## src/rtl/alu_cmd_ctrl.sv

```systemverilog
// Command sequencer between the UART byte stream and the ALU: parses operand and
// function bytes, fires the ALU once, then returns the 16-bit result LSB-first.
`timescale 1ns/1ps
module alu_cmd_ctrl #(
  parameter int                DATA_W      = 8,
  parameter logic [DATA_W-1:0] CMD_ALU_OP  = 8'hCC,
  parameter logic [DATA_W-1:0] CMD_ALU_NOP = 8'hDD,
  parameter int                TIMEOUT     = 16
) (
  input  logic                clk,
  input  logic                rst,
  input  logic [DATA_W-1:0]   rxData,
  input  logic                rxValid,
  output logic [DATA_W-1:0]   aluOpA,
  output logic [DATA_W-1:0]   aluOpB,
  output logic [3:0]          aluFunc,
  output logic                aluEn,
  input  logic [2*DATA_W-1:0] aluOut,
  input  logic                aluOutValid,
  output logic [DATA_W-1:0]   txData,
  output logic                txValid,
  input  logic                txBusy,
  output logic                cmdErr
);

  localparam int CNT_W = $clog2(TIMEOUT);

  typedef enum logic [2:0] {
    IDLE, GET_A, GET_B, GET_FUNC, ALU_EXEC, WAIT_RES, SEND_LO, SEND_HI
  } state_t;

  state_t state_q, state_d;

  logic [DATA_W-1:0]   aluOpA_q, aluOpA_d;
  logic [DATA_W-1:0]   aluOpB_q, aluOpB_d;
  logic [3:0]          aluFunc_q, aluFunc_d;
  logic                aluEn_q, aluEn_d;
  logic [DATA_W-1:0]   txData_q, txData_d;
  logic                txValid_q, txValid_d;
  logic                cmdErr_q, cmdErr_d;
  logic [2*DATA_W-1:0] result_q, result_d;
  logic [CNT_W-1:0]    tcnt_q, tcnt_d;

  logic             func_ok;
  logic             tx_ready;
  logic [CNT_W-1:0] tcnt_inc;
  logic             timeout_hit;

  assign func_ok     = (rxData[DATA_W-1:4] == '0);
  // The strobe cycle itself blocks the next send, so txValid never repeats back-to-back.
  assign tx_ready    = !txBusy && !txValid_q;
  assign tcnt_inc    = tcnt_q + 1'b1;
  assign timeout_hit = (tcnt_inc == CNT_W'(TIMEOUT - 1));

  always_ff @(posedge clk or posedge rst) begin
    if (rst) state_q <= IDLE;
    else     state_q <= state_d;
  end

  always_comb begin
    state_d = state_q;
    case (state_q)
      IDLE: begin
        if (rxValid && rxData == CMD_ALU_OP)       state_d = GET_A;
        else if (rxValid && rxData == CMD_ALU_NOP) state_d = GET_FUNC;
      end
      GET_A:    if (rxValid) state_d = GET_B;
      GET_B:    if (rxValid) state_d = GET_FUNC;
      GET_FUNC: if (rxValid) state_d = func_ok ? ALU_EXEC : IDLE;
      ALU_EXEC: state_d = WAIT_RES;
      WAIT_RES: begin
        if (aluOutValid)      state_d = SEND_LO;
        else if (timeout_hit) state_d = IDLE;
      end
      SEND_LO:  if (tx_ready) state_d = SEND_HI;
      SEND_HI:  if (tx_ready) state_d = IDLE;
      default:  state_d = IDLE;
    endcase
  end

  always_comb begin
    aluOpA_d  = aluOpA_q;
    aluOpB_d  = aluOpB_q;
    aluFunc_d = aluFunc_q;
    aluEn_d   = 1'b0;
    txData_d  = txData_q;
    txValid_d = 1'b0;
    cmdErr_d  = 1'b0;
    result_d  = result_q;
    tcnt_d    = tcnt_q;
    case (state_q)
      IDLE: begin
        if (rxValid && rxData != CMD_ALU_OP && rxData != CMD_ALU_NOP) cmdErr_d = 1'b1;
      end
      GET_A: if (rxValid) aluOpA_d = rxData;
      GET_B: if (rxValid) aluOpB_d = rxData;
      GET_FUNC: begin
        if (rxValid) begin
          if (func_ok) begin
            aluFunc_d = rxData[3:0];
            aluEn_d   = 1'b1;
          end else begin
            cmdErr_d  = 1'b1;
          end
        end
      end
      ALU_EXEC: tcnt_d = '0;
      WAIT_RES: begin
        if (aluOutValid) begin
          result_d = aluOut;
        end else begin
          tcnt_d = tcnt_inc;
          if (timeout_hit) cmdErr_d = 1'b1;
        end
      end
      SEND_LO: begin
        if (tx_ready) begin
          txData_d  = result_q[DATA_W-1:0];
          txValid_d = 1'b1;
        end
      end
      SEND_HI: begin
        if (tx_ready) begin
          txData_d  = result_q[2*DATA_W-1:DATA_W];
          txValid_d = 1'b1;
        end
      end
      default: ;
    endcase
  end

  always_ff @(posedge clk or posedge rst) begin
    if (rst) begin
      aluOpA_q  <= '0;
      aluOpB_q  <= '0;
      aluFunc_q <= '0;
      aluEn_q   <= 1'b0;
      txData_q  <= '0;
      txValid_q <= 1'b0;
      cmdErr_q  <= 1'b0;
      result_q  <= '0;
      tcnt_q    <= '0;
    end else begin
      aluOpA_q  <= aluOpA_d;
      aluOpB_q  <= aluOpB_d;
      aluFunc_q <= aluFunc_d;
      aluEn_q   <= aluEn_d;
      txData_q  <= txData_d;
      txValid_q <= txValid_d;
      cmdErr_q  <= cmdErr_d;
      result_q  <= result_d;
      tcnt_q    <= tcnt_d;
    end
  end

  assign aluOpA  = aluOpA_q;
  assign aluOpB  = aluOpB_q;
  assign aluFunc = aluFunc_q;
  assign aluEn   = aluEn_q;
  assign txData  = txData_q;
  assign txValid = txValid_q;
  assign cmdErr  = cmdErr_q;

endmodule

```

## config.mk

```make
export PLATFORM = asap7
export DESIGN_NAME = alu_cmd_ctrl
export DESIGN_NICKNAME = d
export VERILOG_FILES = /design/src/rtl/alu_cmd_ctrl.sv
export SDC_FILE = /design/constraint.sdc
export NUM_CORES = 1
export LEC_CHECK = 0
export BUFFER_PORTS_ARGS = -buffer_cell BUFx2_ASAP7_75t_R
export CAP_MARGIN = 30
export CELL_PAD_IN_SITES_DETAIL_PLACEMENT = 1
export CELL_PAD_IN_SITES_GLOBAL_PLACEMENT = 1
export CORE_ASPECT_RATIO = 2
export CORE_MARGIN = 2
export CORE_UTILIZATION = 30
export CORNER = WC
export CTS_BUF_LIST = BUFx4_ASAP7_75t_R BUFx8_ASAP7_75t_R
export CTS_CLUSTER_DIAMETER = 8
export CTS_CLUSTER_SIZE = 25
export DETAILED_ROUTE_END_ITERATION = 16
export GPL_TIMING_DRIVEN = 0
export MAX_ROUTING_LAYER = M5
export PLACE_DENSITY_LB_ADDON = 0.1
export SLEW_MARGIN = 30
export SYNTH_ARGS = -nofsm -noshare
export SYNTH_HDL_FRONTEND = slang
export SYNTH_SLANG_ARGS = --single-unit
```

## constraint.sdc

```tcl
# times in ps, capacitances in fF
create_clock -name clk -period 720 [get_ports clk]
set_clock_uncertainty 20 [all_clocks]
set_input_delay 72 -clock clk [delete_from_list [all_inputs] [get_ports clk]]
set_output_delay 72 -clock clk [all_outputs]
set_load 1 [all_outputs]
```

# Yosys cells after proc, flatten, opt, wreduce, memory -nomap -nowiden
# Cells that the tools add are included.
[totals]
output_inout_bits = 31
in_bits = 29
register_bits = 54
elab_cells = 77
[op_classes]
muxes = 27
n_eq_ne = 20
n_addsub = 1
reduce_logical = 19
[ops]
columns = ["op", "n"]
rows = [
  ["$mux W3", 10],
  ["$pmux W3 S8", 1],
  ["$eq A8 B8 Y1 const B", 2],
  ["$mux W8", 2],
  ["$ne A8 B8 Y1 const B", 2],
  ["$pmux W8 S2", 1],
  ["$eq A3 B3 Y1 const B", 4],
  ["$ne A2 B2 Y1 const B", 6],
  ["$mux W1", 10],
  ["$pmux W4 S2", 1],
  ["$reduce_and A2 Y1", 4],
  ["$reduce_and A7 Y1", 1],
  ["$eq A3 B2 Y1 const B", 2],
  ["$ne A3 B3 Y1 const B", 2],
  ["$reduce_and A3 Y1", 2],
  ["$logic_and A1 B1 Y1", 5],
  ["$add A4 B1 Y4 const B", 1],
  ["$eq A4 B4 Y1 const B", 1],
  ["$logic_not A4 Y1", 1],
  ["$mux W4", 1],
  ["$reduce_bool A2 Y1", 2],
  ["$eq A3 B1 Y1 const B", 1],
  ["$logic_not A3 Y1", 1],
  ["$pmux W1 S3", 1],
  ["2 further kinds", 3],
]

# Longest topological paths before layout
# Gate-level depths: netlist (run 1).
[depth]
ltp_word = 5
ltp_mapped = 7
ltp_nobuf = 5

# Worst setup path before layout (run 1)
# Ideal clock, no wire load.
[synth_path]
path_type = "register to register"
startpoint = "reg state_q[1]"
endpoint = "reg state_q[0]"
setup_ps = 36.7
path_buffers = 0
required_time_ps = 663.3
synth_period_minus_slack_ps = 392.4
t_arrival_ps = 335.7
stages_incl_launch_ff = 6
path_slack_ps = 327.6
cell_sequence = "DFFASRHQNx1 INVx2 OR4x1 OA222x2 NAND2x2 XNOR2x1"
[synth_between]
elab_chain_len = 3
elab_cells_between_ends = 17
classes_between = "14 x eq/ne; 1 x mux; 2 x reduce/logical"
[synth_rtl]
columns = ["item", "line", "rtl"]
rows = [
  ["start, declared", "32", "state_t state_q, state_d;"],
  ["start signal, assigned", "57", "else state_q <= state_d;"],
  ["$eq A3 B3 Y1 (tied with other cells)", "62", "case (state_q)"],
  ["$ne A3 B3 Y1 (no source line) or $ne A2 B2 Y1 (tied branches)", "--", ""],
  ["$reduce_and A7 Y1 (no source line)", "--", ""],
]
# Parallel ways exist; a longest one is shown, timed or not.
# A chain may end at the register's enable or synchronous reset.

# Final worst setup path (run 1)
[layout_path]
startpoint = "reg state_q[1]"
endpoint = "reg state_q[1]"
# The elaborated chain is that of the path after synthesis.

==> results.json, run 1 <==
{
  "cp-end-kind": "flip-flop",
  "synth_area_per_cell_um2": 0.154,
  "final-seq-area_um2": 20.5,
  "floorplan.initialDensity_pct": 30.6,
  "hold_buffers": 21,
  "drt_iter0_markers": 60,
  "timing.hold.ws_ps": 5.41,
  "maxSlewHeadroom_pct": 64.6,
  "rsz0062_at_grt": "no",
  "r2r-start": "state_q[1]",
  "holdCritPathClass": "input port to flip-flop",
  "path_clk_slew_ps": 44,
  "nNetsFinal": 420,
  "hold_viol_final": 0,
  "fillers": 784,
  "timing.rr.end": "state_q[1]",
  "yosysSeqAreaShare_pct": 54.1,
  "ys_ff_latch": 54,
  "cpPeakStageDelay_ps": 137,
  "io_pins": 60,
  "hold_depth": 2,
  "grt_usage_pct": 6.02,
  "postCtsSetupBuffers": 0,
  "worstPathMaxFanout": 7,
  "setup_tns_ps": 0,
  "path_cells": "INVx2 -> OR4x1 -> OA222x2 -> NAND2x2 -> OA21x2",
  "h-tree-depth": 2,
  "cp.arrival_ps": 467,
  "synth_top_cell_area_share_pct": 54.1,
  "tightestPinTransition_ps": 113,
  "antenna_cells": 0,
  "critPathKind": "flip-flop to flip-flop",
  "hp-start": "rxData[0]",
  "drc": 0,
  "status": "complete, no violations",
  "drive_above_1_share_pct": 42.3,
  "clk_latency_ps": 86,
  "cts_resized": 0,
  "yosys.area.top_type": "DFFASRHQNx1",
  "layout_common_cells": "BUFx2 (86), DFFASRHQNx1 (54), TIEHIx1 (54)",
  "final_common_cell": "BUFx2",
  "die_h_um": 19.9,
  "final_core_util_pct": 41.3,
  "grt_overflow": 0,
  "synth_area_um2": 37.8,
  "vias_per_cell": 5.09,
  "portBuffers": 59,
  "drv_slew": 0,
  "wl_per_cell_um": 1.71,
  "critPathLaunch": "state_q[1]",
  "clock-sinks": 54,
  "num_rows": 58,
  "grt_max_degree": 28,
  "synthCells": 245,
  "yosysWarningCount": 1,
  "ff2ff_setup_slack_ps": 297,
  "cts_made_buffers": 5,
  "dr.pass1.iters": 4,
  "vias": 2587,
  "die_area_um2": 237,
  "critical_path_required_ps": 764,
  "peakVddDrop_v": 0.00116,
  "maxCapViolCount": 0,
  "grt_pass1_wl_um": 1380,
  "hold_path_end": "aluOpA[0]",
  "p_per_area_nw_per_um2": 5860,
  "critPathSlowestCell": "DFFASRHQNx1",
  "netlist_top_cells_area": "DFFASRHQNx1 (54%), OA21x2 (11%), NAND2x1 (8.6%)",
  "fmax_ghz": 2.36,
  "multiInputGateArea_um2": 14.2,
  "r2r_cells": 5,
  "areaGrowthSynthToFinish_pct": 34.7,
  "setup_viol": 0,
  "wirelength_um": 869,
  "p_leak_nw": 459,
  "routabilityCongestion": 0.569,
  "dp_hpwl_um": 693,
  "period_minus_slack_ps": 423,
  "clk_path_buf_depth": 2,
  "worstSetupStartpointType": "flip-flop",
  "die_w_um": 11.9,
  "grt_pass1_vias": 2649,
  "core_area_um2": 123,
  "ant_nets": 0,
  "cts_root_buffer": "BUFx4",
  "cts_tree": "built",
  "post-route-period-util_pct": 58.7,
  "synth.distinct_cells": 33
}
[Yosys cell counts]
master	number
DFFASRHQNx1	54
OA21x2	40
INVx1	38
NAND2x1	37
OAI21x1	10
AO221x1	9
OR3x1	8
OR2x2	6
BUFx3	5
AO21x1	3
BUFx6f	3
NOR2x1	3
AND3x1	2
BUFx2	2
INVx2	2
INVx3	2
NAND2x2	2
OR4x1	2
OR5x1	2
XNOR2x1	2
AND2x2	1
AO22x1	1
AOI21x1	1
BUFx4f	1
INVx4	1
NOR3x1	1
OA211x2	1
OA222x2	1
OA33x2	1
OR3x2	1
TIEHIx1	1
XNOR2x2	1
XOR2x2	1
[registers in the layout (all words and copies together), names as in the netlist]
register,flops
aluEn,1
aluFunc,4
state_q,3
tcnt_q,4
txData,8
cmdErr,1
aluOpB,8
result_q,16
txValid,1
aluOpA,8
[worst max-delay path by stage]
stage | to | cells past startpoint
floorplan | state_q[0] | 5
global placement | tcnt_q[3] | 2
detailed placement | state_q[0] | 5
CTS | state_q[1] | 5
global route | state_q[1] | 5
finish | state_q[1] | 5
[cell type report]
class / count / area share, %
sequential: 54 / 40.2
multi-input combinational: 136 / 27.8
timing repair buffer: 86 / 13.1
tap: 116 / 6.64
tie: 54 / 4.64
inverter: 43 / 4.04
buffer: 11 / 2.23
clock buffer: 5 / 1.00
clock inverter: 3 / 0.372
[metrics by stage]
step | power [mW] | cell area [µm²] | setup WS, ps | instances
floorplan | 0.232 | 40.1 | 328 | 298
global placement | 0.267 | 47.8 | 277 | 473
detailed placement | 0.269 | 48.4 | 296 | 475
CTS | 0.303 | 50.7 | 294 | 504
global route | 0.314 | 50.9 | 281 | 508
finish | 0.299 | 50.9 | 297 | 508
[kinds of logic (layout without fill, tap and decap cells)]
family / count (synthesis) / after routing / share of synthesized area (%)
simple gates: 65 / 65 / 15.8
other cells: 1 / 54 / 0.116
compound gates: 67 / 67 / 19.9
xor+xnor: 4 / 4 / 1.77
buf+inv: 54 / 148 / 8.33
flops: 54 / 54 / 54.1
[critical path: cells and delay by family, from the launching register on]
kind / cells / cell delay (ps)
DFF: 1 / 137
buffers and inverters: 1 / 34
and+or+nand+nor: 2 / 103
AOI/OAI and AO/OA: 2 / 106
[report_power, final]
part / total (mW) / leakage [nW] / internal (mW) / switching (mW)
logic: 0.126 / 310 / 0.0713 / 0.0548
registers: 0.139 / 138 / 0.116 / 0.0225
clock network: 0.0330 / 10.7 / 0.0110 / 0.0220
[per-layer routing]
layer,global-route usage [%],up-vias,routed length (µm)
M3,10.2,98,454
M2,8.21,1435,288
M7,-,-,0
M1,-,1029,-
M4,2.19,25,82
M5,1.75,0,43
M6,-,0,0
Power figures use the tool's default switching activity.
==> inputs of run 2 (changes only) <==
==> constraint.sdc (replaced) <==
# times in ps, capacitances in fF
create_clock -name clk -period 410 [get_ports clk]
set_clock_uncertainty 20 [all_clocks]
set_input_delay 41 -clock clk [delete_from_list [all_inputs] [get_ports clk]]
set_output_delay 41 -clock clk [all_outputs]
set_load 1 [all_outputs]
==> run 2 against run 1 <==
Compared with the run above:
- wire length increased by 6.6%
- register-to-register slack got worse by 290 ps
- worst setup slack got worse by 290 ps
- critical path depth increased by 3
- via count increased by 8.2%
- non-clock buffer count increased by 39
- sequential power increased by 74%
- maximum frequency increased by 5.9%
- design area increased by 6.0%
- first-iteration DRC count increased by 32%
- utilization increased by 2.5 points
- critical endpoint is now result_q[13]
- largest cell class unchanged
==> results.json, run 2 (synthesis gave the netlist of run 1 again) <==
{
  "status": "complete, no violations",
  "path_clk_slew_ps": 45,
  "die_h_um": 19.9,
  "die_area_um2": 237,
  "clk_latency_ps": 86,
  "dp_hpwl_um": 693,
  "timing.hold.ws_ps": 10.0,
  "floorplan.initialDensity_pct": 30.6,
  "die_w_um": 11.9,
  "worstSetupStartpointType": "flip-flop",
  "fmax_ghz": 2.51,
  "portBuffers": 59,
  "num_rows": 58,
  "cp-end-kind": "flip-flop",
  "drive_above_1_share_pct": 47.6,
  "drt_iter0_markers": 79,
  "post-route-period-util_pct": 97.4,
  "critical_path_required_ps": 479,
  "dr.pass1.iters": 2,
  "peakVddDrop_v": 0.00211,
  "maxCapViolCount": 0,
  "layout_common_cells": "BUFx2 (123), DFFASRHQNx1 (54), TIEHIx1 (54)",
  "antenna_cells": 0,
  "areaGrowthSynthToFinish_pct": 42.7,
  "final_area_um2": 54.0,
  "top_register": "result_q",
  "drc": 0,
  "clock-sinks": 54,
  "final_core_util_pct": 43.7,
  "cts_root_buffer": "BUFx4",
  "crit_top_cell": "BUFx6f",
  "place_ws_ps": -14.3,
  "nNetsFinal": 459,
  "tightestPinTransition_ps": 92.1,
  "cpPeakStageDelay_ps": 100,
  "place_area_um2": 48.4,
  "dpl.cell_count": 475,
  "p_total_mw": 0.532,
  "grt_pass1_vias": 2885,
  "drv_slew": 0,
  "routabilityCongestion": 0.569,
  "grt_max_degree": 28,
  "period_minus_slack_ps": 399,
  "vias": 2799,
  "worstPathMaxFanout": 8,
  "setup_tns_ps": 0,
  "wl_per_cell_um": 1.69,
  "wirelength_um": 926,
  "maxSlewHeadroom_pct": 71.2,
  "cts_tree": "built",
  "setup_slack_ps": 10.8,
  "holdCritPathClass": "input port to flip-flop",
  "ant_nets": 0,
  "path_cells": "BUFx6f -> INVx5 -> NAND2x2 -> OR3x2 -> BUFx6f -> BUFx6f -> BUFx2 -> OA21x2",
  "critPathSlowestCell": "DFFASRHQNx1",
  "p_leak_nw": 509,
  "cts_made_buffers": 5,
  "vias_per_cell": 5.12,
  "fin_cells": 547,
  "final_common_cell": "BUFx2",
  "critPathKind": "flip-flop to flip-flop",
  "grt_usage_pct": 6.36,
  "core_area_um2": 123,
  "grt_pass1_wl_um": 1460,
  "setup_viol": 0,
  "clk_path_buf_depth": 2,
  "cp.arrival_ps": 468,
  "hold_viol_final": 0,
  "h-tree-depth": 2,
  "io_pins": 60,
  "grt_overflow": 0,
  "largest_reg_flops": 16,
  "p_per_area_nw_per_um2": 9850
}
-- run 2: cell count changes in the layout (fill, tap and decap cells not counted), sizes merged --
cell  before  now
BUF      102  141
-- run 2: cell type report --
class	instances	area, µm²
Sequential cell	54	20.5
Clock buffer	5	0.510
Clock inverter	3	0.190
Multi-Input combinational cell	136	14.2
Buffer	10	1.05
Fill cell	823	69.5
Inverter	43	2.07
Timing Repair Buffer	126	9.78
Tie cell	54	2.36
Tap cell	116	3.38
-- run 2: routing by layer --
layer	wire length, µm	vias up	part of all wire [%]	GRT usage (%)
M2	301	1574	33	8.60
M1	-	1108	-	-
M7	0	-	0	-
M3	504	92	54	11.1
M4	76	25	8.2	2.10
M6	0	0	0	-
M5	43	0	4.6	1.75
-- run 2: what timing repair did --
| item | in CTS | in global routing |
|---|---|---|
| endpoints found under the setup margin | 11 | 15 |
| hold buffers | 54 | 0 |
| resized for setup | 0 | 6 |
| setup buffers | 1 | 9 |
| endpoints found under the hold margin | 93 | 0 |
| cloned | 0 | 1 |
| pin swaps | 0 | 2 |
-- run 2: path summary, 6_finish.rpt --
check,start,endpoint,slack [ps],cells past startpoint
min,aluOutValid,tcnt_q[0],10,4
min in group asynchronous,rst,state_q[2],18,5
min reg2reg,txData[3],txData[3],61,1
max reg2reg,state_q[2],result_q[13],11,8
max,state_q[2],result_q[13],11,8
max in group asynchronous,rst,aluFunc[1],309,5
-- run 2: where the power goes --
group | switching (mW) | leakage (nW) | internal (mW)
sequential | 0.0373 | 138 | 0.204
clock | 0.0391 | 10.7 | 0.0193
combinational | 0.100 | 360 | 0.131
total | 0.177 | 509 | 0.354
-- run 2: critical path: cells and delay by family (launching register included) --
kind | cells | cell delay, ps
buffers and inverters | 5 | 156
flip-flops | 1 | 100
AND/OR/NAND/NOR | 2 | 87
AO/OA/AOI/OAI | 1 | 36
